The PDK used here is ASAP7 with modified .lib files: the timing, capacitance and power values were changed, while the .lef, .gds and wire RC files are unchanged. All results below are for the modified .lib, and differ from what the original PDK gives.

--- src/rtl/styler_pkg.sv ---
// -----------------------------------------------------------------------------
// styler_pkg
// Shared types and constants for the frame-level styler sequencer:
//   - sequencer state enum (IDLE / RUN / DRAIN)
//   - cell geometry (16 scanlines per cell, 8-bit row/column addresses)
//   - output FIFO entry {data, sol, eol, eof}
//   - raster-order cell address stepping helpers, shared by the request
//     and response counters so both walk the frame identically
// -----------------------------------------------------------------------------
package styler_pkg;

    localparam int SCANLINES = 16;
    localparam int SCAN_W    = 4;
    localparam int ROW_W     = 8;
    localparam int COL_W     = 8;
    localparam int WORD_W    = 16;

    typedef enum logic [1:0] {
        ST_IDLE  = 2'd0,
        ST_RUN   = 2'd1,
        ST_DRAIN = 2'd2
    } seq_state_e;

    typedef struct packed {
        logic [WORD_W-1:0] data;
        logic              sol;
        logic              eol;
        logic              eof;
    } pix_entry_t;

    typedef struct packed {
        logic [ROW_W-1:0]  row;
        logic [SCAN_W-1:0] scan;
        logic [COL_W-1:0]  col;
    } cell_addr_t;

    // Raster step: column fastest, then scanline, then row.
    function automatic cell_addr_t cell_next(input cell_addr_t cur,
                                             input logic [COL_W-1:0] col_last);
        cell_addr_t nxt;
        nxt = cur;
        if (cur.col == col_last) begin
            nxt.col  = '0;
            // 4-bit scanline wraps 15 -> 0 on its own.
            nxt.scan = cur.scan + 1'b1;
            if (cur.scan == SCAN_W'(SCANLINES - 1)) begin
                nxt.row = cur.row + 1'b1;
            end
        end else begin
            nxt.col = cur.col + 1'b1;
        end
        return nxt;
    endfunction

    function automatic logic cell_is_last(input cell_addr_t cur,
                                          input logic [ROW_W-1:0] row_last,
                                          input logic [COL_W-1:0] col_last);
        return (cur.row == row_last) &&
               (cur.scan == SCAN_W'(SCANLINES - 1)) &&
               (cur.col == col_last);
    endfunction

endpackage

--- src/rtl/styler_seq_fifo.sv ---
// -----------------------------------------------------------------------------
// styler_seq_fifo
// Two-entry synchronous FIFO holding styled words for the pixel serializer.
// The head entry is read straight from storage, so it is registered.
// Ports:
//   clk_i, rst_i   clock, synchronous active-high reset (flushes the FIFO)
//   push_i, data_i write request and entry
//   pop_i          read request (caller only pops when count_o != 0)
//   head_o         entry at the head (meaningful only when count_o != 0)
//   count_o        number of stored entries, 0..2
// -----------------------------------------------------------------------------
module styler_seq_fifo
    import styler_pkg::*;
(
    input  logic       clk_i,
    input  logic       rst_i,
    input  logic       push_i,
    input  pix_entry_t data_i,
    input  logic       pop_i,
    output pix_entry_t head_o,
    output logic [1:0] count_o
);

    pix_entry_t mem_q [2];
    logic       wr_ptr_q;
    logic       rd_ptr_q;
    logic [1:0] count_q;
    logic       do_push;
    logic       do_pop;

    // A push into a full FIFO is only legal when the head leaves that cycle.
    assign do_push = push_i && ((count_q != 2'd2) || pop_i);
    assign do_pop  = pop_i && (count_q != 2'd0);

    // NOTE: sequential state uses non-blocking assignments so every register
    // samples the pre-edge values of the others.
    always_ff @(posedge clk_i) begin
        if (rst_i) begin
            wr_ptr_q <= 1'b0;
            rd_ptr_q <= 1'b0;
            count_q  <= 2'd0;
        end else begin
            if (do_push) begin
                wr_ptr_q <= ~wr_ptr_q;
            end
            if (do_pop) begin
                rd_ptr_q <= ~rd_ptr_q;
            end
            count_q <= count_q + {1'b0, do_push} - {1'b0, do_pop};
        end
    end

    // NOTE: storage is deliberately not reset; emptiness is tracked by
    // count_q and consumers qualify the head with the count.
    always_ff @(posedge clk_i) begin
        if (do_push) begin
            mem_q[wr_ptr_q] <= data_i;
        end
    end

    assign head_o  = mem_q[rd_ptr_q];
    assign count_o = count_q;

endmodule

--- src/rtl/styler_sequencer.sv ---
// -----------------------------------------------------------------------------
// styler_sequencer
// Walks a COLS x ROWS text frame (row -> scanline -> column), issues one
// fetch/style request per cell-scanline, and buffers the in-order styled
// words in a 2-entry FIFO for the pixel serializer. Also owns the per-frame
// faint/blink/cursor phase signals and the per-cell cursor enable.
// Ports:
//   clk, rst                    clock, synchronous active-high reset
//   frame_start                 pulse: start a frame (ignored while busy)
//   cursor_row, cursor_col      cursor cell position
//   req_valid/req_ready         request handshake to the fetch path
//   req_row/col/scanline/cursor request payload
//   resp_valid, resp_bitmap     in-order styled word from the datapath
//   pix_valid/pix_ready         output word handshake to the serializer
//   pix_data/sol/eol/eof        output word and its position tags
//   faint/blink/cursor_phase    frame-rate phases, constant within a frame
//   busy                        frame in progress
//   overrun                     pulse: frame_start arrived while busy
// -----------------------------------------------------------------------------
module styler_sequencer
    import styler_pkg::*;
#(
    parameter int COLS       = 80,
    parameter int ROWS       = 25,
    parameter int BLINK_DIV  = 32,
    parameter int CURSOR_DIV = 16
) (
    input  logic              clk,
    input  logic              rst,
    input  logic              frame_start,
    input  logic [ROW_W-1:0]  cursor_row,
    input  logic [COL_W-1:0]  cursor_col,
    output logic              req_valid,
    input  logic              req_ready,
    output logic [ROW_W-1:0]  req_row,
    output logic [COL_W-1:0]  req_col,
    output logic [SCAN_W-1:0] req_scanline,
    output logic              req_cursor,
    input  logic              resp_valid,
    input  logic [WORD_W-1:0] resp_bitmap,
    output logic              pix_valid,
    input  logic              pix_ready,
    output logic [WORD_W-1:0] pix_data,
    output logic              pix_sol,
    output logic              pix_eol,
    output logic              pix_eof,
    output logic              faint_phase,
    output logic              blink_phase,
    output logic              cursor_phase,
    output logic              busy,
    output logic              overrun
);

    localparam logic [COL_W-1:0] COL_LAST = COL_W'(COLS - 1);
    localparam logic [ROW_W-1:0] ROW_LAST = ROW_W'(ROWS - 1);
    localparam int BLINK_W  = (BLINK_DIV  > 1) ? $clog2(BLINK_DIV)  : 1;
    localparam int CURSOR_W = (CURSOR_DIV > 1) ? $clog2(CURSOR_DIV) : 1;
    localparam logic [BLINK_W-1:0]  BLINK_LAST  = BLINK_W'(BLINK_DIV - 1);
    localparam logic [CURSOR_W-1:0] CURSOR_LAST = CURSOR_W'(CURSOR_DIV - 1);

    seq_state_e          state_q, state_d;
    cell_addr_t          req_q, req_d;
    cell_addr_t          rsp_q, rsp_d;
    logic [1:0]          out_q, out_d;
    logic                faint_q, faint_d;
    logic                blink_q, blink_d;
    logic                cphase_q, cphase_d;
    logic                overrun_q, overrun_d;
    logic [BLINK_W-1:0]  blink_cnt_q, blink_cnt_d;
    logic [CURSOR_W-1:0] cursor_cnt_q, cursor_cnt_d;

    logic       credit_ok;
    logic       req_fire;
    logic       rsp_take;
    logic       pix_pop;
    logic [1:0] fifo_cnt;
    pix_entry_t fifo_head;
    pix_entry_t push_entry;

    // Credits cover words in flight plus words buffered, so the FIFO can
    // never be asked to hold a third word.
    assign credit_ok = ({1'b0, out_q} + {1'b0, fifo_cnt}) < 3'd2;
    assign req_valid = (state_q == ST_RUN) && credit_ok;
    assign req_fire  = req_valid && req_ready;
    // Responses with nothing outstanding belong to a flushed frame.
    assign rsp_take  = resp_valid && (out_q != 2'd0);
    assign pix_pop   = pix_valid && pix_ready;

    assign push_entry.data = resp_bitmap;
    assign push_entry.sol  = (rsp_q.col == '0);
    assign push_entry.eol  = (rsp_q.col == COL_LAST);
    assign push_entry.eof  = cell_is_last(rsp_q, ROW_LAST, COL_LAST);

    styler_seq_fifo u_fifo (
        .clk_i   (clk),
        .rst_i   (rst),
        .push_i  (rsp_take),
        .data_i  (push_entry),
        .pop_i   (pix_pop),
        .head_o  (fifo_head),
        .count_o (fifo_cnt)
    );

    // NOTE: every next-state variable is given its hold value first so no
    // path through the block leaves one unassigned (which would infer a latch).
    always_comb begin
        state_d      = state_q;
        req_d        = req_q;
        rsp_d        = rsp_q;
        faint_d      = faint_q;
        blink_d      = blink_q;
        cphase_d     = cphase_q;
        blink_cnt_d  = blink_cnt_q;
        cursor_cnt_d = cursor_cnt_q;
        overrun_d    = frame_start && (state_q != ST_IDLE);
        out_d        = out_q + {1'b0, req_fire} - {1'b0, rsp_take};

        if (rsp_take) begin
            rsp_d = cell_next(rsp_q, COL_LAST);
        end

        case (state_q)
            ST_IDLE: begin
                if (frame_start) begin
                    state_d = ST_RUN;
                    req_d   = '0;
                    rsp_d   = '0;
                    out_d   = '0;
                    faint_d = ~faint_q;
                    if (blink_cnt_q == BLINK_LAST) begin
                        blink_cnt_d = '0;
                        blink_d     = ~blink_q;
                    end else begin
                        blink_cnt_d = blink_cnt_q + 1'b1;
                    end
                    if (cursor_cnt_q == CURSOR_LAST) begin
                        cursor_cnt_d = '0;
                        cphase_d     = ~cphase_q;
                    end else begin
                        cursor_cnt_d = cursor_cnt_q + 1'b1;
                    end
                end
            end
            ST_RUN: begin
                if (req_fire) begin
                    req_d = cell_next(req_q, COL_LAST);
                    if (cell_is_last(req_q, ROW_LAST, COL_LAST)) begin
                        state_d = ST_DRAIN;
                    end
                end
            end
            ST_DRAIN: begin
                // Leave on the edge that pops the last word so busy drops
                // the cycle right after it.
                if ((out_q == 2'd0) &&
                    ((fifo_cnt == 2'd0) || ((fifo_cnt == 2'd1) && pix_pop))) begin
                    state_d = ST_IDLE;
                end
            end
            default: begin
                state_d = ST_IDLE;
            end
        endcase
    end

    always_ff @(posedge clk) begin
        if (rst) begin
            state_q      <= ST_IDLE;
            req_q        <= '0;
            rsp_q        <= '0;
            out_q        <= '0;
            faint_q      <= 1'b0;
            blink_q      <= 1'b0;
            cphase_q     <= 1'b0;
            overrun_q    <= 1'b0;
            blink_cnt_q  <= '0;
            cursor_cnt_q <= '0;
        end else begin
            state_q      <= state_d;
            req_q        <= req_d;
            rsp_q        <= rsp_d;
            out_q        <= out_d;
            faint_q      <= faint_d;
            blink_q      <= blink_d;
            cphase_q     <= cphase_d;
            overrun_q    <= overrun_d;
            blink_cnt_q  <= blink_cnt_d;
            cursor_cnt_q <= cursor_cnt_d;
        end
    end

    assign req_row      = req_q.row;
    assign req_col      = req_q.col;
    assign req_scanline = req_q.scan;
    // Qualified by req_valid so the enable is quiet outside live requests.
    assign req_cursor   = req_valid && (req_q.row == cursor_row) && (req_q.col == cursor_col);

    assign pix_valid = (fifo_cnt != 2'd0);
    assign pix_data  = pix_valid ? fifo_head.data : '0;
    assign pix_sol   = pix_valid && fifo_head.sol;
    assign pix_eol   = pix_valid && fifo_head.eol;
    assign pix_eof   = pix_valid && fifo_head.eof;

    assign faint_phase  = faint_q;
    assign blink_phase  = blink_q;
    assign cursor_phase = cphase_q;
    assign busy         = (state_q != ST_IDLE);
    assign overrun      = overrun_q;

endmodule

--- config.mk ---
export PLATFORM = asap7
export DESIGN_NAME = styler_sequencer
export DESIGN_NICKNAME = d
export VERILOG_FILES = /design/src/rtl/styler_pkg.sv /design/src/rtl/styler_seq_fifo.sv /design/src/rtl/styler_sequencer.sv
export SDC_FILE = /design/constraint.sdc
export NUM_CORES = 1
export LEC_CHECK = 0
export BC_NLDM_LIB_FILES = /design/modified/asap7sc7p5t_AO_RVT_FF_nldm_211120.lib /design/modified/asap7sc7p5t_INVBUF_RVT_FF_nldm_220122.lib /design/modified/asap7sc7p5t_OA_RVT_FF_nldm_211120.lib /design/modified/asap7sc7p5t_SIMPLE_RVT_FF_nldm_211120.lib /design/modified/asap7sc7p5t_SEQ_RVT_FF_nldm_220123.lib
export BUFFER_PORTS_ARGS = -buffer_cell BUFx2_ASAP7_75t_R
export CAP_MARGIN = 20
export CORE_AREA = 1 1 15.2 16.8
export CORNER = BC
export CTS_BUF_LIST = BUFx16f_ASAP7_75t_R
export DETAILED_ROUTE_END_ITERATION = 6
export DIE_AREA = 0 0 16.2 17.8
export SETUP_SLACK_MARGIN = 30.0
export SLEW_MARGIN = 40
export SYNTH_ARGS = -nofsm -noshare
export SYNTH_HDL_FRONTEND = slang
export SYNTH_SLANG_ARGS = --single-unit
export TNS_END_PERCENT = 10
--- constraint.sdc ---
# times in ps, capacitances in fF
create_clock -name clk -period 260 [get_ports clk]
set_input_delay 13 -clock clk [delete_from_list [all_inputs] [get_ports clk]]
set_output_delay 13 -clock clk [all_outputs]
set_load 1 [all_outputs]
--- asap7_excerpts/config.mk ---
# From asap7/config.mk (excerpt)
# A value set with ?= is a default, which the design's own settings replace.
export DONT_USE_CELLS          = *x1p*_ASAP7* *xp*_ASAP7*
export DONT_USE_CELLS          += SDF* ICG*
export IO_PLACER_H             ?= M4
export IO_PLACER_V             ?= M5
export MIN_ROUTING_LAYER       ?= M2
export MIN_CLK_ROUTING_LAYER   ?= M4
export MAX_ROUTING_LAYER       ?= M7
--- asap7_excerpts/tech.lef ---
# From asap7/lef/asap7_tech_1x_201209.lef (excerpt)
LAYER M1
  TYPE ROUTING ;
  DIRECTION VERTICAL ;
  PITCH 0.036 ;
  WIDTH 0.018 ;
END M1
LAYER M2
  TYPE ROUTING ;
  DIRECTION HORIZONTAL ;
  WIDTH 0.018 ;
  PITCH 0.045 0.036 ;
END M2
LAYER M3
  TYPE ROUTING ;
  DIRECTION VERTICAL ;
  PITCH 0.036 ;
  WIDTH 0.018 ;
END M3
LAYER M4
  TYPE ROUTING ;
  DIRECTION HORIZONTAL ;
  PITCH 0.048 ;
  WIDTH 0.024 ;
END M4
LAYER M5
  TYPE ROUTING ;
  DIRECTION VERTICAL ;
  PITCH 0.048 ;
  WIDTH 0.024 ;
END M5
LAYER M6
  TYPE ROUTING ;
  DIRECTION HORIZONTAL ;
  PITCH 0.064 ;
  WIDTH 0.032 ;
END M6
LAYER M7
  TYPE ROUTING ;
  DIRECTION VERTICAL ;
  PITCH 0.064 ;
  WIDTH 0.032 ;
  TYPE ROUTING ;
  DIRECTION VERTICAL ;
END M7
# From asap7/lef/asap7sc7p5t_28_R_1x_220121a.lef (excerpt)
SITE asap7sc7p5t
  CLASS CORE ;
  SIZE 0.054 BY 0.270 ;
END asap7sc7p5t
--- asap7_excerpts/setRC.tcl ---
# From asap7/setRC.tcl (excerpt)
# Resistance in kohm and capacitance in fF, per um of wire. Final timing uses extracted values instead.
set_layer_rc -layer M2 -resistance 4.62311E-02 -capacitance 1.84542E-01
set_layer_rc -layer M3 -resistance 3.63251E-02 -capacitance 1.53955E-01
set_layer_rc -layer M4 -resistance 2.03083E-02 -capacitance 1.89434E-01
set_layer_rc -layer M5 -resistance 1.93005E-02 -capacitance 1.71593E-01
set_layer_rc -layer M6 -resistance 1.18619E-02 -capacitance 1.76146E-01
set_layer_rc -layer M7 -resistance 1.25311E-02 -capacitance 1.47030E-01
set_wire_rc -signal -resistance 3.23151E-02 -capacitance 1.73323E-01
set_wire_rc -clock -resistance 5.13971E-02 -capacitance 1.44549E-01
--- asap7_excerpts/modified/cells.lib ---
/* modified .lib: these are not the original PDK's values */
/* Excerpt of the modified library that the flow read. Cells: for some kinds of gate, the type with
   the most total area after synthesis of run 1. It also covers part of the worst setup path after
   synthesis of run 1. Delay tables are given for some arcs of that path, cut to the rows and
   columns near its slews and loads. The other tables are samples, cut to their first index points.
   All files have the units and conditions of the first. Everything else is left out. */
/* /design/modified/asap7sc7p5t_AO_RVT_FF_nldm_211120.lib (modified) */
library (asap7sc7p5t_AO_RVT_FF_nldm_211120) {
  delay_model : table_lookup;
  capacitive_load_unit (1,ff);
  leakage_power_unit : "1pW";
  time_unit : "1ps";
  voltage_unit : "1V";
  nom_voltage : 0.77;
  lu_table_template (delay_template_7x7_x1) {
    variable_1 : input_net_transition;
    variable_2 : total_output_net_capacitance;
  }
  power_lut_template (power_template_7x7_x1) {
    variable_1 : input_transition_time;
    variable_2 : total_output_net_capacitance;
  }
  cell (AO21x1_ASAP7_75t_R) {
    area : 0.08748;
    leakage_power () {
      value : 67.2524;
    }
    pin (Y) {
      direction : output;
      function : "(A1 * A2) + (B)";
      internal_power () {
        related_pin : "B";
        when : "(!A1 * !A2)";
        rise_power (power_template_7x7_x1) {
          index_1 ("5, 10, 20");
          index_2 ("0.72, 1.44");
          values ( \
            "0.173143, 0.181288", \
            "0.164829, 0.171532", \
            "0.159961, 0.166037" \
          );
        }
      }
    }
    pin (A1) {
      direction : input;
      capacitance : 0.415405;
    }
    pin (A2) {
      direction : input;
      capacitance : 0.424896;
    }
    pin (B) {
      direction : input;
      capacitance : 0.42509;
    }
  }
  cell (AOI21x1_ASAP7_75t_R) {
    area : 0.11664;
    pin (Y) {
      direction : output;
      function : "(!A1 * !B) + (!A2 * !B)";
      timing () {
        related_pin : "A2";
        timing_sense : negative_unate;
        timing_type : combinational;
        cell_rise (delay_template_7x7_x1) {
          index_1 ("10, 20");
          index_2 ("0.36, 0.72, 1.44");
          values ( \
            "7.92086, 8.95097, 10.8761", \
            "9.58283, 10.7962, 13.0204" \
          );
        }
      }
    }
    pin (A1) {
      direction : input;
      capacitance : 0.830659;
    }
    pin (A2) {
      direction : input;
      capacitance : 0.730146;
    }
    pin (B) {
      direction : input;
      capacitance : 0.831885;
    }
  }
}
/* /design/modified/asap7sc7p5t_INVBUF_RVT_FF_nldm_220122.lib (modified) */
library (asap7sc7p5t_INVBUF_RVT_FF_nldm_211120) {
  lu_table_template (delay_template_7x7_x1) {
    variable_1 : input_net_transition;
    variable_2 : total_output_net_capacitance;
  }
  power_lut_template (power_template_7x7_x1) {
    variable_1 : input_transition_time;
    variable_2 : total_output_net_capacitance;
  }
  cell (BUFx2_ASAP7_75t_R) {
    area : 0.0729;
    leakage_power () {
      value : 69.5829;
    }
    pin (Y) {
      direction : output;
      function : "A";
      timing () {
        related_pin : "A";
        timing_sense : positive_unate;
        timing_type : combinational;
        cell_rise (delay_template_7x7_x1) {
          index_1 ("5, 10");
          index_2 ("1.44, 2.88");
          values ( \
            "10.7797, 12.7225", \
            "12.075, 14.0128" \
          );
        }
      }
      internal_power () {
        related_pin : "A";
        rise_power (power_template_7x7_x1) {
          index_1 ("5, 10, 20");
          index_2 ("1.44, 2.88, 5.76");
          values ( \
            "0.245585, 0.256792, 0.268687", \
            "0.238234, 0.247992, 0.259316", \
            "0.231992, 0.23881, 0.244876" \
          );
        }
      }
    }
    pin (A) {
      direction : input;
      capacitance : 0.513567;
    }
  }
  cell (INVx1_ASAP7_75t_R) {
    area : 0.04374;
    leakage_power () {
      value : 29.0284;
    }
    pin (Y) {
      direction : output;
      function : "!A";
      timing () {
        related_pin : "A";
        timing_sense : negative_unate;
        timing_type : combinational;
        cell_rise (delay_template_7x7_x1) {
          index_1 ("5, 10, 20");
          index_2 ("0.72, 1.44");
          values ( \
            "5.14806, 7.10554", \
            "6.61307, 8.77241", \
            "8.68634, 11.5546" \
          );
        }
      }
    }
    pin (A) {
      direction : input;
      capacitance : 0.683716;
    }
  }
}
/* /design/modified/asap7sc7p5t_OA_RVT_FF_nldm_211120.lib (modified) */
library (asap7sc7p5t_OA_RVT_FF_nldm_211120) {
  lu_table_template (delay_template_7x7_x1) {
    variable_1 : input_net_transition;
    variable_2 : total_output_net_capacitance;
  }
  cell (OA211x2_ASAP7_75t_R) {
    area : 0.11664;
    leakage_power () {
      value : 81.3038;
    }
    pin (Y) {
      direction : output;
      function : "(A1 * B * C) + (A2 * B * C)";
      timing () {
        related_pin : "A1";
        timing_sense : positive_unate;
        timing_type : combinational;
        cell_rise (delay_template_7x7_x1) {
          index_1 ("5, 10");
          index_2 ("1.44, 2.88, 5.76");
          values ( \
            "18.9718, 21.7986, 26.4674", \
            "20.3631, 23.0961, 27.7874" \
          );
        }
      }
    }
    pin (A1) {
      direction : input;
      capacitance : 0.422109;
    }
    pin (A2) {
      direction : input;
      capacitance : 0.444927;
    }
    pin (B) {
      direction : input;
      capacitance : 0.340873;
    }
    pin (C) {
      direction : input;
      capacitance : 0.348864;
    }
  }
}
/* /design/modified/asap7sc7p5t_SIMPLE_RVT_FF_nldm_211120.lib (modified) */
library (asap7sc7p5t_SIMPLE_RVT_FF_nldm_250407) {
  lu_table_template (delay_template_7x7) {
    variable_1 : input_net_transition;
    variable_2 : total_output_net_capacitance;
  }
  cell (AND3x1_ASAP7_75t_R) {
    area : 0.08748;
    cell_leakage_power : 68.9961;
    leakage_power () {
      value : 68.9961;
    }
    pin (Y) {
      direction : output;
      function : "(A * B * C)";
      timing () {
        related_pin : "A";
        timing_sense : positive_unate;
        timing_type : combinational;
        cell_rise (delay_template_7x7) {
          index_1 ("5, 10");
          index_2 ("0.72, 1.44");
          values ( \
            "11.2241, 13.0483", \
            "12.1189, 13.9329" \
          );
        }
      }
    }
    pin (A) {
      direction : input;
      capacitance : 0.476925;
    }
    pin (B) {
      direction : input;
      capacitance : 0.447086;
    }
    pin (C) {
      direction : input;
      capacitance : 0.471154;
    }
  }
  cell (NAND2x1_ASAP7_75t_R) {
    area : 0.08748;
    cell_leakage_power : 46.0044;
    leakage_power () {
      value : 46.0044;
    }
    pin (Y) {
      direction : output;
      function : "(!A) + (!B)";
      timing () {
        related_pin : "A";
        timing_sense : negative_unate;
        timing_type : combinational;
        cell_rise (delay_template_7x7) {
          index_1 ("5, 10");
          index_2 ("0.72, 1.44, 2.88");
          values ( \
            "5.27336, 6.6349, 9.28152", \
            "6.38791, 7.75758, 10.4222" \
          );
        }
      }
    }
    pin (A) {
      direction : input;
      capacitance : 0.766076;
    }
    pin (B) {
      direction : input;
      capacitance : 0.76719;
    }
  }
  cell (NOR2x1_ASAP7_75t_R) {
    area : 0.08748;
    cell_leakage_power : 45.8729;
    leakage_power () {
      value : 45.8729;
    }
    pin (Y) {
      direction : output;
      function : "(!A * !B)";
      timing () {
        related_pin : "A";
        timing_sense : negative_unate;
        timing_type : combinational;
        cell_rise (delay_template_7x7) {
          index_1 ("5, 10, 20");
          index_2 ("0.72, 1.44");
          values ( \
            "6.93307, 8.86336", \
            "8.1784, 10.1703", \
            "9.78279, 12.1577" \
          );
        }
      }
    }
    pin (A) {
      direction : input;
      capacitance : 0.838869;
    }
    pin (B) {
      direction : input;
      capacitance : 0.850226;
    }
  }
  cell (OR3x1_ASAP7_75t_R) {
    area : 0.08748;
    cell_leakage_power : 44.4121;
    leakage_power () {
      value : 44.4121;
    }
    pin (Y) {
      direction : output;
      function : "(A) + (B) + (C)";
    }
    pin (A) {
      direction : input;
      capacitance : 0.437976;
    }
    pin (B) {
      direction : input;
      capacitance : 0.410835;
    }
    pin (C) {
      direction : input;
      capacitance : 0.433;
    }
  }
  cell (OR4x1_ASAP7_75t_R) {
    area : 0.10206;
    pin (Y) {
      direction : output;
      function : "(A) + (B) + (C) + (D)";
      timing () {
        related_pin : "D";
        timing_sense : positive_unate;
        timing_type : combinational;
        cell_fall (delay_template_7x7) {
          index_1 ("10, 20, 40");
          index_2 ("0.72, 1.44, 2.88, 5.76");
          values ( \
            "28.8996, 32.0628, 37.235, 45.9502", \
            "30.5565, 33.7283, 38.9003, 47.5996", \
            "33.1707, 36.4099, 41.6565, 50.4301" \
          );
        }
      }
    }
    pin (A) {
      direction : input;
      capacitance : 0.440143;
    }
    pin (B) {
      direction : input;
      capacitance : 0.411142;
    }
    pin (C) {
      direction : input;
      capacitance : 0.410264;
    }
    pin (D) {
      direction : input;
      capacitance : 0.422397;
    }
  }
  cell (OR5x1_ASAP7_75t_R) {
    area : 0.11664;
    pin (Y) {
      direction : output;
      function : "(A) + (B) + (C) + (D) + (E)";
      timing () {
        related_pin : "C";
        timing_sense : positive_unate;
        timing_type : combinational;
        cell_fall (delay_template_7x7) {
          index_1 ("20, 40");
          index_2 ("0.72, 1.44");
          values ( \
            "35.7215, 39.2146", \
            "39.3145, 42.8674" \
          );
        }
      }
    }
    pin (A) {
      direction : input;
      capacitance : 0.380118;
    }
    pin (B) {
      direction : input;
      capacitance : 0.35006;
    }
    pin (C) {
      direction : input;
      capacitance : 0.348718;
    }
    pin (D) {
      direction : input;
      capacitance : 0.34899;
    }
    pin (E) {
      direction : input;
      capacitance : 0.376305;
    }
  }
  cell (XOR2x2_ASAP7_75t_R) {
    area : 0.16038;
    cell_leakage_power : 88.3232;
    leakage_power () {
      value : 88.3232;
    }
    pin (Y) {
      direction : output;
      function : "(A * !B) + (!A * B)";
      timing () {
        related_pin : "A";
        timing_sense : non_unate;
        timing_type : combinational;
        cell_rise (delay_template_7x7) {
          index_1 ("5, 10, 20");
          index_2 ("1.44, 2.88, 5.76");
          values ( \
            "17.1338, 19.0513, 22.3156", \
            "18.2221, 20.1427, 23.4064", \
            "20.1149, 22.0372, 25.3028" \
          );
        }
      }
    }
    pin (A) {
      direction : input;
      capacitance : 0.746869;
    }
    pin (B) {
      direction : input;
      capacitance : 0.811305;
    }
  }
}
/* /design/modified/asap7sc7p5t_SEQ_RVT_FF_nldm_220123.lib (modified) */
library (asap7sc7p5t_SEQ_RVT_FF_nldm_220123) {
  lu_table_template (delay_template_7x7) {
    variable_1 : input_net_transition;
    variable_2 : total_output_net_capacitance;
  }
  power_lut_template (passive_power_template_7x1) {
    variable_1 : input_transition_time;
  }
  cell (DFFHQNx1_ASAP7_75t_R) {
    area : 0.2916;
    leakage_power () {
      value : 152.205;
    }
    pin (QN) {
      direction : output;
      function : "IQN";
      timing () {
        related_pin : "CLK";
        timing_sense : non_unate;
        timing_type : rising_edge;
        cell_fall (delay_template_7x7) {
          index_1 ("5, 10, 20");
          index_2 ("1.44, 2.88, 5.76");
          values ( \
            "28.9891, 33.6681, 40.8447", \
            "30.2269, 34.907, 42.0827", \
            "32.4268, 37.102, 44.2801" \
          );
        }
      }
    }
    pin (CLK) {
      direction : input;
      capacitance : 0.50113;
      internal_power () {
        when : "(!D * !QN)";
        fall_power (passive_power_template_7x1) {
          index_1 ("5, 10, 20");
          values ( \
            "0.59125, 0.586477, 0.58223" \
          );
        }
      }
    }
    pin (D) {
      direction : input;
      capacitance : 0.596496;
    }
    ff (IQN,IQNN) {
      clocked_on : "CLK";
      next_state : "!D";
    }
  }
}
# results with the modified .lib
# Word-level counts from Yosys, hierarchy flattened
# Memory sizes are Yosys's and may differ from the RTL's. A register that Yosys moved wholly into a read port is not among the register bits.
# Index checks and enable logic that the tools add are counted.
[op_classes]
add_sub_neg = 13
mul = 0
n_div = 0
order_cmp = 1
n_eq_ne = 20
shift = 0
mux = 26
bitwise_logic = 5
n_reduce_logical = 35
[ops]
columns = ["op", "count"]
rows = [
  ["$mux W20", 5],
  ["$pmux W20 S2", 1],
  ["$add A8 B1 Y8 const B", 4],
  ["$mux W8", 4],
  ["$mux W12", 2],
  ["$logic_and A1 B1 Y1", 18],
  ["$eq A8 B5 Y1 const B", 2],
  ["$eq A8 B7 Y1 const B", 2],
  ["$eq A8 B8 Y1", 2],
  ["$mux W16", 1],
  ["$add A4 B1 Y4 const B", 3],
  ["$eq A4 B4 Y1 const B", 3],
  ["$mux W2", 6],
  ["$reduce_and A3 Y1", 3],
  ["$logic_not A8 Y1", 1],
  ["$ne A2 B2 Y1 const B", 4],
  ["$reduce_and A4 Y1", 2],
  ["$reduce_bool A2 Y1", 4],
  ["$logic_not A2 Y1", 3],
  ["$ne A2 B1 Y1 const B", 3],
  ["$pmux W2 S3", 1],
  ["$add A5 B1 Y5 const B", 1],
  ["$eq A5 B5 Y1 const B", 1],
  ["$mux W5", 1],
  ["12 further kinds", 23],
]
[totals]
ff_bits = 61
latch_bits = 0
ramBits = 38
mem_bits_ro = 0
input_bits = 38
out_inout_bits = 47
elab_cells = 118
memories = 1
[memory_table]
columns = ["name", "words", "word_bits", "read_ports", "rd_clocked_by_memory_dff", "wr", "line_no", "source"]
rows = [
  ["u_fifo.mem_q", 2, 19, 1, 1, 1, "styler_seq_fifo.sv:24", "pix_entry_t mem_q [2];"],
]

# Depth between registers and ports, before layout
# Gate-level depths: netlist of run 1.
[depth]
word_depth = 8
depth_mapped = 9

# Cells and area by module
# From an unflattened synthesis of run 1, not the netlist that was laid out.
[unflattened]
cells_unflattened = 582
hier_area_um2 = 75.174
[by_module_without_submodules]
columns = ["mod", "n_inst", "cells_each", "area_per_inst_um2", "seq_area_each_um2"]
rows = [
  ["styler_sequencer", 1, 370, 47.268, 16.621],
  ["styler_seq_fifo", 1, 212, 27.906, 12.539],
]

# Least setup slack after synthesis of run 1
# Ideal clock, no wire load.
[synth_path]
path_type = "register to register"
from = "register req_q, in the netlist req_scanline[2]"
to = "register req_q, in the netlist req_row[6]"
setup_time_ps = 11.9
arrival_time_ps = 185.1
path_slack_ps = 63.0
path_stages_with_launch = 6
cell_sequence = "DFFHQNx1 > OR4x1 > OR5x1 > OR4x1 > OR4x1 > AOI21x1"
[synth_via]
elab_chain_len = 3
[synth_rtl]
columns = ["item", "line_no", "source"]
rows = [
  ["start, declared", "styler_sequencer.sv:62", "cell_addr_t req_q, req_d;"],
  ["start signal, assigned", "styler_sequencer.sv:180", "req_q <= req_d;"],
  ["$eq A4 B4 Y1", "styler_pkg.sv:46", "if (cur.scan == SCAN_W'(SCANLINES - 1)) begin"],
  ["$ne A2 B1 Y1 (no source line)", "--", ""],
  ["$reduce_and A5 Y1 (no source line)", "--", ""],
]
# No other way between the ends.
# A chain may end at the register's enable or synchronous reset.

# Final worst setup path of run 1
# Ends and elaborated chain as after synthesis.

# Use of the excerpt's cells after synthesis of run 1
[synth_cell_usage]
columns = ["lib_cell", "count", "total_area_um2"]
rows = [
  ["DFFHQNx1", 100, 29.160],
  ["BUFx2", 85, 6.196],
  ["AO21x1", 49, 4.287],
  ["NOR2x1", 47, 4.112],
  ["XOR2x2", 25, 4.010],
  ["NAND2x1", 36, 3.149],
  ["AND3x1", 31, 2.712],
  ["OA211x2", 21, 2.449],
  ["INVx1", 55, 2.406],
  ["OR3x1", 24, 2.100],
  ["AOI21x1", 14, 1.633],
  ["OR4x1", 15, 1.531],
  ["OR5x1", 6, 0.700],
  ["other types (15)", 103, 11.956],
  ["total", 611, 76.399],
]

# Worst setup path after synthesis of run 1, arc by arc
# Ideal clock, no wire load.
[synth_launch]
path_type = "register to register"
launch_clock_arrival_ps = 0.0
[synth_path_arcs]
columns = ["lib_cell", "arc", "edge_in_out", "in_slew_ps", "fanout", "output_load_fF", "cell_delay_ps"]
rows = [
  ["DFFHQNx1", "CLK->QN", "rise->fall", 0.0, 4, 2.62, 31.6],
  ["OR4x1", "D->Y", "fall->fall", 19.0, 5, 2.94, 38.9],
  ["OR5x1", "C->Y", "fall->fall", 23.1, 1, 0.42, 34.8],
  ["OR4x1", "D->Y", "fall->fall", 10.7, 7, 3.61, 39.6],
  ["OR4x1", "D->Y", "fall->fall", 26.6, 1, 0.73, 31.5],
  ["AOI21x1", "A2->Y", "fall->rise", 11.1, 1, 0.60, 8.8],
]
[synth_path_end]
arrival_time_ps = 185.1
t_required_ps = 248.1
path_slack_ps = 63.0

# results with the modified .lib
==> flow_summary.toml, run 1 <==
[synth]
netlist_area_sq_um = 76.40
synth_comb_area_leader = "simple AND/OR/NAND/NOR gates"
yosysUniqueCellTypes = 28
yosys-top-cells-area = "DFFHQNx1 (38%), BUFx2 (8.1%), AO21x1 (5.6%)"
synthAdderAreaFrac_pct = 0
synth-compound-area-share_pct = 16.68
synth-xor-area-share_pct = 7.767
ys_warn_count = 1
syn-num-nets = 649
synth_top_area_share_pct = 38.17
synth_area_leader_cell = "DFFHQNx1"
avgSynthCellArea_sq_um = 0.1250
ys_ff_latch = 100
synth-simple-area-share_pct = 26.13
postSynthCellCount = 611
synth-seq-area-share_pct = 38.17

[critical_path]
startpoint_type = "register"
crit_path_end = "req_row[6]$_SDFFE_PP0P_"
crit_fanout = 7
timing.rr.end = "req_row[6]$_SDFFE_PP0P_"
crit_start = "req_scanline[2]$_SDFFE_PP0P_"
critical_path_class = "reg -> reg"
critPathMaxStageDelay_ps = 43
r2r_setup_slack_ps = 50
worst-r2r-cell-count = 5
critPathMostFrequentCell = "OR4x1"
worst_ep_arrival_time_ps = 231
cp-end-kind = "register"
crit_family = "simple AND/OR/NAND/NOR gates"
critPathBufInv = 0
cp.depth = 5
crit_chain = "OR4x1 -> OR5x1 -> OR4x1 -> OR4x1 -> AOI21x1"
cp_slowest_cell = "OR4x1"
r2r_start = "req_scanline[2]$_SDFFE_PP0P_"
crit_required_ps = 281

[die]
ios = 85
start_util_pct = 34.48
core_sq_um = 221.6
die_x_um = 16.20
rows = 58
dieArea_sq_um = 288.4
die_h_um = 17.80

[timing]
min_period_ps = 210.2
worstMarginPinSlew_ps = 149.2
rsz0062_at_grt = "false"
fmax_ghz = 4.758
hold_violations = 0
slew_headroom_pct = 53.39
drv_slew = 0
tns_ps = 0
setup_viol = 0
worst_slack_ps = 49.84
finalClockSkew_ps = 2.697
period_share_pct = 80.83

[pwr]
p_leak_nw = 45.70
intPower_mw = 1.159
comb_power_share_pct = 19.9
seqPwrFrac_pct = 42.9
ir_drop_mv = 5.672
clkPwrFrac_pct = 37.2
power_density_mw_per_mm2 = 18270
net-switching-power_uw = 386.1
p_sw_share_pct = 24.99

[placement]
io_buffers = 84
hpwl_um = 1008
place_area_sq_um = 79.97
dp_slack_ps = 49.83
place_congestion = 0.5308

[detailed_routing]
drt_iter0_markers = 85
drt-m2-wl_um = 568
drc_errors = 0
final_antenna_net_count = 0
vias = 4872
vias_per_cell = 6.394
drt_first_pass_iters = 2
dr_wl_m3_um = 627
wl_um = 1349
routedWlPerCell_um = 1.770
routed-wl-m4_um = 133

[grt]
first_global_vias = 4784
grt_use_total_pct = 5.739
grt_pass1_wl_um = 2216
grt_max_degree = 39
gr-total-overflow = 0

[cts]
ctsRootBufferMaster = "BUFx16f"
cts_resized = 0
clockBufferDepth = 2
numCtsBuffers = 9
cts.sinks = 100
cts_tree = "done"
worstSkewPairLatency_ps = 31
htreeDepth = 3
clk_pin_slew_ps = 8

[layout]
final_common_cell = "BUFx2"
n_antenna_cell = 0
layout.nets = 680
fin_area_sq_um = 84.58
drive_gt1_share_pct = 35.29
layout_common_cells = "BUFx2 (102), DFFHQNx1 (100), INVx1 (56), AO21x1 (49), NOR2x1 (47)"
syn2layout_area_growth_pct = 10.71

[worst_hold_path]
hp-class = "in -> reg"

[run]
max_cap_violations = 0

[run_status]
status = "completed"
## registers in the layout (all words and copies together), names as in the netlist, named ones only
| signal | cells |
|---|---|
| blink_cnt_q | 5 |
| blink_phase | 1 |
| cursor_cnt_q | 4 |
| cursor_phase | 1 |
| faint_phase | 1 |
| out_q | 2 |
| overrun | 1 |
| req_col | 8 |
| req_row | 8 |
| req_scanline | 4 |
| rsp_q | 20 |
| state_q | 2 |
| u_fifo.count_o | 2 |
| u_fifo.mem_q | 38 |
| u_fifo.rd_ptr_q | 1 |
| u_fifo.wr_ptr_q | 1 |
## routing by layer
metal,vias up,GRT usage [%],share of wire [%]
M7,-,0,0
M6,0,0,0
M5,0,1.395,1.5
M4,27,2.271,9.9
M3,208,11.01,46
M2,2588,13.42,42
M1,2049,-,-
## logic make-up (layout without fill, tap and decap cells)
group                     count (synthesis)  after routing
and+or+nand+nor                         216            216
xor gates and xnor gates                 37             37
AOI/OAI and AO/OA                       118            118
DFF                                     100            100
buffers and inverters                   140            175
## cell type report
type | instances | area, sq um
Clock buffer | 9 | 2.887
Inverter | 55 | 2.406
Fill cell | 1035 | 137.0
Tap cell | 116 | 3.383
Timing Repair Buffer | 105 | 7.698
Sequential cell | 100 | 29.16
Clock inverter | 6 | 0.4082
Multi-Input combinational cell | 371 | 38.64
## worst min path at each step
| stage | slack [ps] | from | cells past startpoint | endpoint |
|---|---|---|---|---|
| after global routing | 2 | frame_start | 3 | overrun$_SDFF_PP0_ |
| after floorplan | 12 | frame_start | 1 | overrun$_SDFF_PP0_ |
| final | 3 | frame_start | 3 | overrun$_SDFF_PP0_ |
| after global placement | 25 | frame_start | 2 | overrun$_SDFF_PP0_ |
| after CTS | 0.9 | frame_start | 3 | overrun$_SDFF_PP0_ |
| after detailed placement | 25 | frame_start | 2 | overrun$_SDFF_PP0_ |
## metrics by stage
| step | hold WS, ps | total power, mW | util, % | instances |
|---|---|---|---|---|
| floorplan | 11.51 | 1.022 | - | 611 |
| global placement | 25.30 | 0.9693 | 36.10 | 729 |
| detailed placement | 24.98 | 0.9752 | 36.10 | 729 |
| CTS | 0.9499 | 1.555 | 38.17 | 762 |
| global route | 1.947 | 1.591 | 38.17 | 762 |
| finish | 3.500 | 1.545 | 38.17 | 762 |
## power groups by stage
stage | registers, mW | logic, mW | clock network, mW
floorplan | 0.666 | 0.357 | 0
global placement | 0.673 | 0.296 | 0
detailed placement | 0.675 | 0.300 | 0
CTS | 0.665 | 0.308 | 0.582
global route | 0.669 | 0.324 | 0.597
finish | 0.664 | 0.307 | 0.575
## synthesized netlist by cell type, drive strengths merged
| cell type | number |
|---|---|
| AND5 | 6 |
| DFFHQN | 100 |
| BUF | 85 |
| NAND3 | 4 |
| OA22 | 1 |
| OA221 | 1 |
| OAI21 | 17 |
| INV | 55 |
| OR3 | 24 |
| OR4 | 15 |
| XNOR2 | 12 |
| AO31 | 2 |
| AND2 | 29 |
| AO21 | 49 |
| XOR2 | 25 |
| OR5 | 6 |
| AND3 | 31 |
| NAND2 | 36 |
| OA21 | 10 |
| OR2 | 8 |
| NOR3 | 1 |
| OAI22 | 1 |
| NOR2 | 47 |
| AOI211 | 1 |
| OA211 | 21 |
| AOI21 | 14 |
| AND4 | 9 |
| AOI221 | 1 |
## what timing repair did
action                                 CTS  global route
setup buffers                            0             0
endpoints found under the hold margin   41             0
hold buffers                            18             0
## worst min-delay path: stages
cell and delay [ps]:
BUFx2 9, BUFx2 12, AND3x1 8
No activity file was read; power rests on OpenSTA's default activity.
==> inputs of run 2 (changes only) <==
==> constraint.sdc (replaced) <==
# times in ps, capacitances in fF
create_clock -name clk -period 212 [get_ports clk]
set_input_delay 10.6 -clock clk [delete_from_list [all_inputs] [get_ports clk]]
set_output_delay 10.6 -clock clk [all_outputs]
set_load 1 [all_outputs]
# results with the modified .lib
==> run 2 against run 1 <==
Effect of this change: setup slack got worse by 30 ps; core utilization rose by 0.88 points; sequential share of layout area down 0.78 points; largest cell class unchanged; clock power rose by 26%; cell count is 2.9% higher; flip-flop and latch count unchanged; highest routed layer unchanged; maximum frequency grew 9.3%; worst hold slack lost 0.75 ps; critical endpoint unchanged; design area up 2.3%; register-to-register slack got worse by 30 ps; non-clock buffer count increased by 21; clock skew up 1.5 ps.
==> flow_summary.toml, run 2 (same netlist as run 1, synthesis figures left out) <==
[layout]
nFillCells = 1070
regMostFlops = "u_fifo.mem_q"
multiInputGateArea_sq_um = 38.65
n_antenna_cell = 0
layout_common_cells = "BUFx2 (104), DFFHQNx1 (100), INVx1 (55), AO21x1 (49), NOR2x1 (47)"
layout.nets = 701
largest_reg_flops = 38
syn2layout_area_growth_pct = 13.26
final_common_cell = "BUFx2"
drive_gt1_share_pct = 37.72
finalNonFillerCells = 784
seq_area_sq_um = 29.16
largestRegisters = "u_fifo.mem_q x38, rsp_q x20"

[die]
die_x_um = 16.20
ios = 85
core_sq_um = 221.6
dieArea_sq_um = 288.4
die_h_um = 17.80
start_util_pct = 34.48
rows = 58

[detailed_routing]
drt_first_pass_iters = 3
drt-m2-wl_um = 569
wl_um = 1419
vias_per_cell = 6.443
drt_iter0_markers = 108
routed-wl-m4_um = 134
drc_errors = 0
vias = 5051
routedWlPerCell_um = 1.810
dr_wl_m3_um = 689
final_antenna_net_count = 0

[cts]
clk_pin_slew_ps = 13
cts.sinks = 100
worstSkewPairLatency_ps = 33
clockBufferDepth = 2
numCtsBuffers = 9
ctsRootBufferMaster = "BUFx16f"
cts_tree = "done"
htreeDepth = 3

[critical_path]
startpoint_type = "register"
crit_fanout = 7
critPathBufInv = 0
crit_chain = "OR4x1 -> OR5x1 -> OR4x2 -> OR4x1 -> AOI21x1"
cp_slowest_cell = "OR4x2"
worst_ep_arrival_time_ps = 214
crit_required_ps = 234
crit_family = "simple AND/OR/NAND/NOR gates"
critPathMaxStageDelay_ps = 43
cp-end-kind = "register"
critical_path_class = "reg -> reg"
critPathMostFrequentCell = "OR4x1"

[placement]
dp_slack_ps = 12.97
hpwl_um = 1039
io_buffers = 84
place_inst = 741
place_congestion = 0.5259

[timing]
worstMarginPinSlew_ps = 64.21
slew_headroom_pct = 79.94
finalClockSkew_ps = 4.230
worst_slack_ps = 19.66
period_share_pct = 90.73
fmax_ghz = 5.199
drv_slew = 0
setup_viol = 0
hold_violations = 0
rsz0062_at_grt = "true"
min_period_ps = 192.3
tns_ps = 0

[grt]
grt_use_total_pct = 5.958
grt_pass1_wl_um = 2293
first_global_vias = 4934
grt_max_degree = 39
gr-total-overflow = 0

[pwr]
power_density_mw_per_mm2 = 22220
p_leak_nw = 48.11
ir_drop_mv = 7.145
p_total_mw = 1.923

[run]
max_cap_violations = 0

[run_status]
status = "completed"

[worst_hold_path]
hp-class = "in -> reg"
[run 2: per-stage QoR]
| step | utilization [%] | hold WS (ps) | area (sq um) |
|---|---|---|---|
| after floorplan | - | 9.105 | 76.40 |
| after CTS | 38.94 | 2.856 | 86.27 |
| after detailed placement | 36.57 | 23.93 | 81.02 |
| final | 39.06 | 2.753 | 86.53 |
| after global routing | 39.06 | 2.375 | 86.53 |
| after global placement | 36.57 | 24.09 | 81.02 |
[run 2: area by class of cell]
cell class                      count  share of cell area, %
Multi-Input combinational cell    371                  44.67
Sequential cell                   100                  33.70
Inverter                           55                  2.780
Clock inverter                      7                 0.6234
Tap cell                          116                  3.909
Clock buffer                        9                  3.336
Timing Repair Buffer              126                  10.99
[run 2: worst reg2reg max path, delay by kind of cell (launching register included)]
| family | cells | stage delay, ps |
|---|---|---|
| compound gates | 1 | 9 |
| simple gates | 4 | 142 |
| flops | 1 | 31 |
[run 2: metal layers]
| metal | up-vias | part of all wire (%) | global-route usage [%] |
|---|---|---|---|
| M4 | 28 | 9.4 | 2.462 |
| M5 | 0 | 1.8 | 1.549 |
| M6 | 0 | 0 | 0 |
| M2 | 2697 | 40 | 13.15 |
| M1 | 2092 | - | - |
| M7 | - | 0 | 0 |
| M3 | 234 | 49 | 11.94 |
[run 2: where the power goes]
part           total (mW)  switching, mW  internal [mW]
registers           0.810         0.0721          0.738
clock network       0.727          0.287          0.440
logic               0.386          0.133          0.253
[run 2: timing repair]
action,in CTS,in global routing
endpoints found under the setup margin,8,10
hold buffers,20,0
setup buffers,4,3
endpoints found under the hold margin,42,0
pin swaps,3,6
gates resized for setup,1,0
[run 2: final timing paths]
path                                    start                          end  cells past startpoint  slack [ps]
hold reg to reg   blink_cnt_q[4]$_SDFFE_PP0P_  blink_cnt_q[4]$_SDFFE_PP0P_                      2          33
setup / recovery      req_col[0]$_SDFFE_PP0P_      req_row[6]$_SDFFE_PP0P_                      5          20
hold / removal                     resp_valid          out_q[1]$_SDFF_PP0_                      3           3
setup reg to reg      req_col[0]$_SDFFE_PP0P_      req_row[6]$_SDFFE_PP0P_                      5          20
==> inputs of run 3 (changes only) <==
--- a/config.mk
+++ b/config.mk
@@ -10,7 +10,6 @@
 export CAP_MARGIN = 20
 export CORE_AREA = 1 1 15.2 16.8
 export CORNER = BC
-export CTS_BUF_LIST = BUFx16f_ASAP7_75t_R
 export DETAILED_ROUTE_END_ITERATION = 6
 export DIE_AREA = 0 0 16.2 17.8
 export SETUP_SLACK_MARGIN = 30.0
# results with the modified .lib
==> run 3 against run 2 <==
Effect of this change: via count increased by 1.6%; power decreased by 17%; worst hold slack got worse by 0.32 ps; critical path type unchanged; largest cell class unchanged; largest power group unchanged.
==> flow_summary.toml, run 3 (same netlist as run 1, synthesis figures left out) <==
[detailed_routing]
routed-wl-m4_um = 130
drt_iter0_markers = 118
drt_first_pass_iters = 2
wl_um = 1428
vias = 5134
drc_errors = 0
vias_per_cell = 6.386
routedWlPerCell_um = 1.776
final_antenna_net_count = 0
drt-m2-wl_um = 569
dr_wl_m3_um = 704

[cts]
htreeDepth = 3
clockBufferDepth = 2
clk_pin_slew_ps = 19
ctsRootBufferMaster = "BUFx4"
worstSkewPairLatency_ps = 41
cts_tree = "done"
numCtsBuffers = 9
cts.sinks = 100

[critical_path]
crit_fanout = 7
crit_required_ps = 245
worst_ep_arrival_time_ps = 225
crit_chain = "OR4x1 -> OR5x1 -> OR4x2 -> OR4x1 -> AOI21x1"
crit_family = "simple AND/OR/NAND/NOR gates"
cp-end-kind = "register"
critPathMostFrequentCell = "OR4x1"
critPathBufInv = 0
startpoint_type = "register"
cp_slowest_cell = "OR4x2"
critPathMaxStageDelay_ps = 43
critical_path_class = "reg -> reg"

[layout]
syn2layout_area_growth_pct = 12.71
nFillCells = 1075
n_antenna_cell = 0
regMostFlops = "u_fifo.mem_q"
largestRegisters = "u_fifo.mem_q x38, rsp_q x20"
drive_gt1_share_pct = 39.53
fin_area_sq_um = 86.11
seq_area_sq_um = 29.16
final_common_cell = "BUFx2"
layout_common_cells = "BUFx2 (126), DFFHQNx1 (100), INVx1 (55), AO21x1 (49), NOR2x1 (47)"
layout.nets = 721
largest_reg_flops = 38
multiInputGateArea_sq_um = 38.65

[die]
start_util_pct = 34.48
rows = 58
die_x_um = 16.20
die_h_um = 17.80
ios = 85
dieArea_sq_um = 288.4
core_sq_um = 221.6

[pwr]
p_leak_nw = 46.94
ir_drop_mv = 4.615
power_density_mw_per_mm2 = 18480

[timing]
fmax_ghz = 5.205
worstMarginPinSlew_ps = 64.18
finalClockSkew_ps = 3.116
slew_headroom_pct = 79.94
hold_violations = 0
drv_slew = 0
min_period_ps = 192.1
tns_ps = 0
rsz0062_at_grt = "true"
setup_viol = 0
period_share_pct = 90.62

[grt]
gr-total-overflow = 0
grt_max_degree = 39
gr-usage-m3_pct = 12.15
first_global_vias = 5026
grt_pass1_wl_um = 2330
use_m2_pct = 13.26
use_m4_pct = 2.434
busiest_layer = "M2"
grt_use_total_pct = 6.020

[placement]
place_congestion = 0.5259
place_area_sq_um = 81.02
io_buffers = 84
hpwl_um = 1039

[run]
max_cap_violations = 0

[worst_hold_path]
hp-class = "in -> reg"

[run_status]
status = "completed"
## run 3: cell type report
cell class / instances / share of cell area, %
clock inverter: 5 / 0.4910
clock buffer: 11 / 1.338
tap: 116 / 3.928
inverter: 55 / 2.794
timing repair buffer: 146 / 12.70
multi-input combinational: 371 / 44.89
sequential: 100 / 33.86
## run 3: path summary, 6_finish.rpt
path | startpoint | endpoint | slack, ps | depth (start not counted)
worst max-delay path | req_col[2]$_SDFFE_PP0P_ | req_row[6]$_SDFFE_PP0P_ | 20 | 5
worst min-delay path | resp_bitmap[13] | u_fifo.mem_q[1][16]$_DFFE_PP_ | 2 | 4
worst max register to register | req_col[2]$_SDFFE_PP0P_ | req_row[6]$_SDFFE_PP0P_ | 20 | 5
worst min register to register | blink_cnt_q[4]$_SDFFE_PP0P_ | blink_cnt_q[4]$_SDFFE_PP0P_ | 33 | 2
## run 3: worst register-to-register path, stage by stage (launching register included)
cell,delay [ps]
DFFHQNx1,32
OR4x1,33
OR5x1,37
OR4x2,43
OR4x1,31
AOI21x1,9
## run 3: metrics by stage
stage | setup WS [ps] | cells | total power [mW] | utilization (%) | hold WS, ps
2_1_floorplan | 17.36 | 611 | 1.254 | - | 9.105
6_report | 19.88 | 804 | 1.591 | 38.87 | 2.429
3_5_place_dp | 12.97 | 741 | 1.201 | 36.57 | 23.93
4_1_cts | 19.64 | 800 | 1.603 | 38.73 | 0.1054
3_3_place_gp | 16.27 | 741 | 1.192 | 36.57 | 24.09
5_1_grt | 14.72 | 804 | 1.647 | 38.87 | 0.1617
## run 3: what timing repair did
item | CTS | global route
setup buffers | 4 | 1
hold endpoints to repair | 48 | 3
pin swaps | 1 | 1
hold buffers | 39 | 3
resized for setup | 1 | 0
endpoints found under the setup margin | 8 | 12
## run 3: routing by layer
metal,vias to the layer above,part of all wire [%]
M1,2132,-
M2,2724,40
M3,246,49
M4,32,9.1
M5,0,1.6
M6,0,0
M7,-,0
## run 3: report_power, final
group / internal [mW] / leakage (nW) / switching, mW
clock network: 0.152 / 0.963 / 0.242
logic: 0.260 / 30.2 / 0.135
registers: 0.730 / 15.8 / 0.0723
total: 1.14 / 46.9 / 0.449
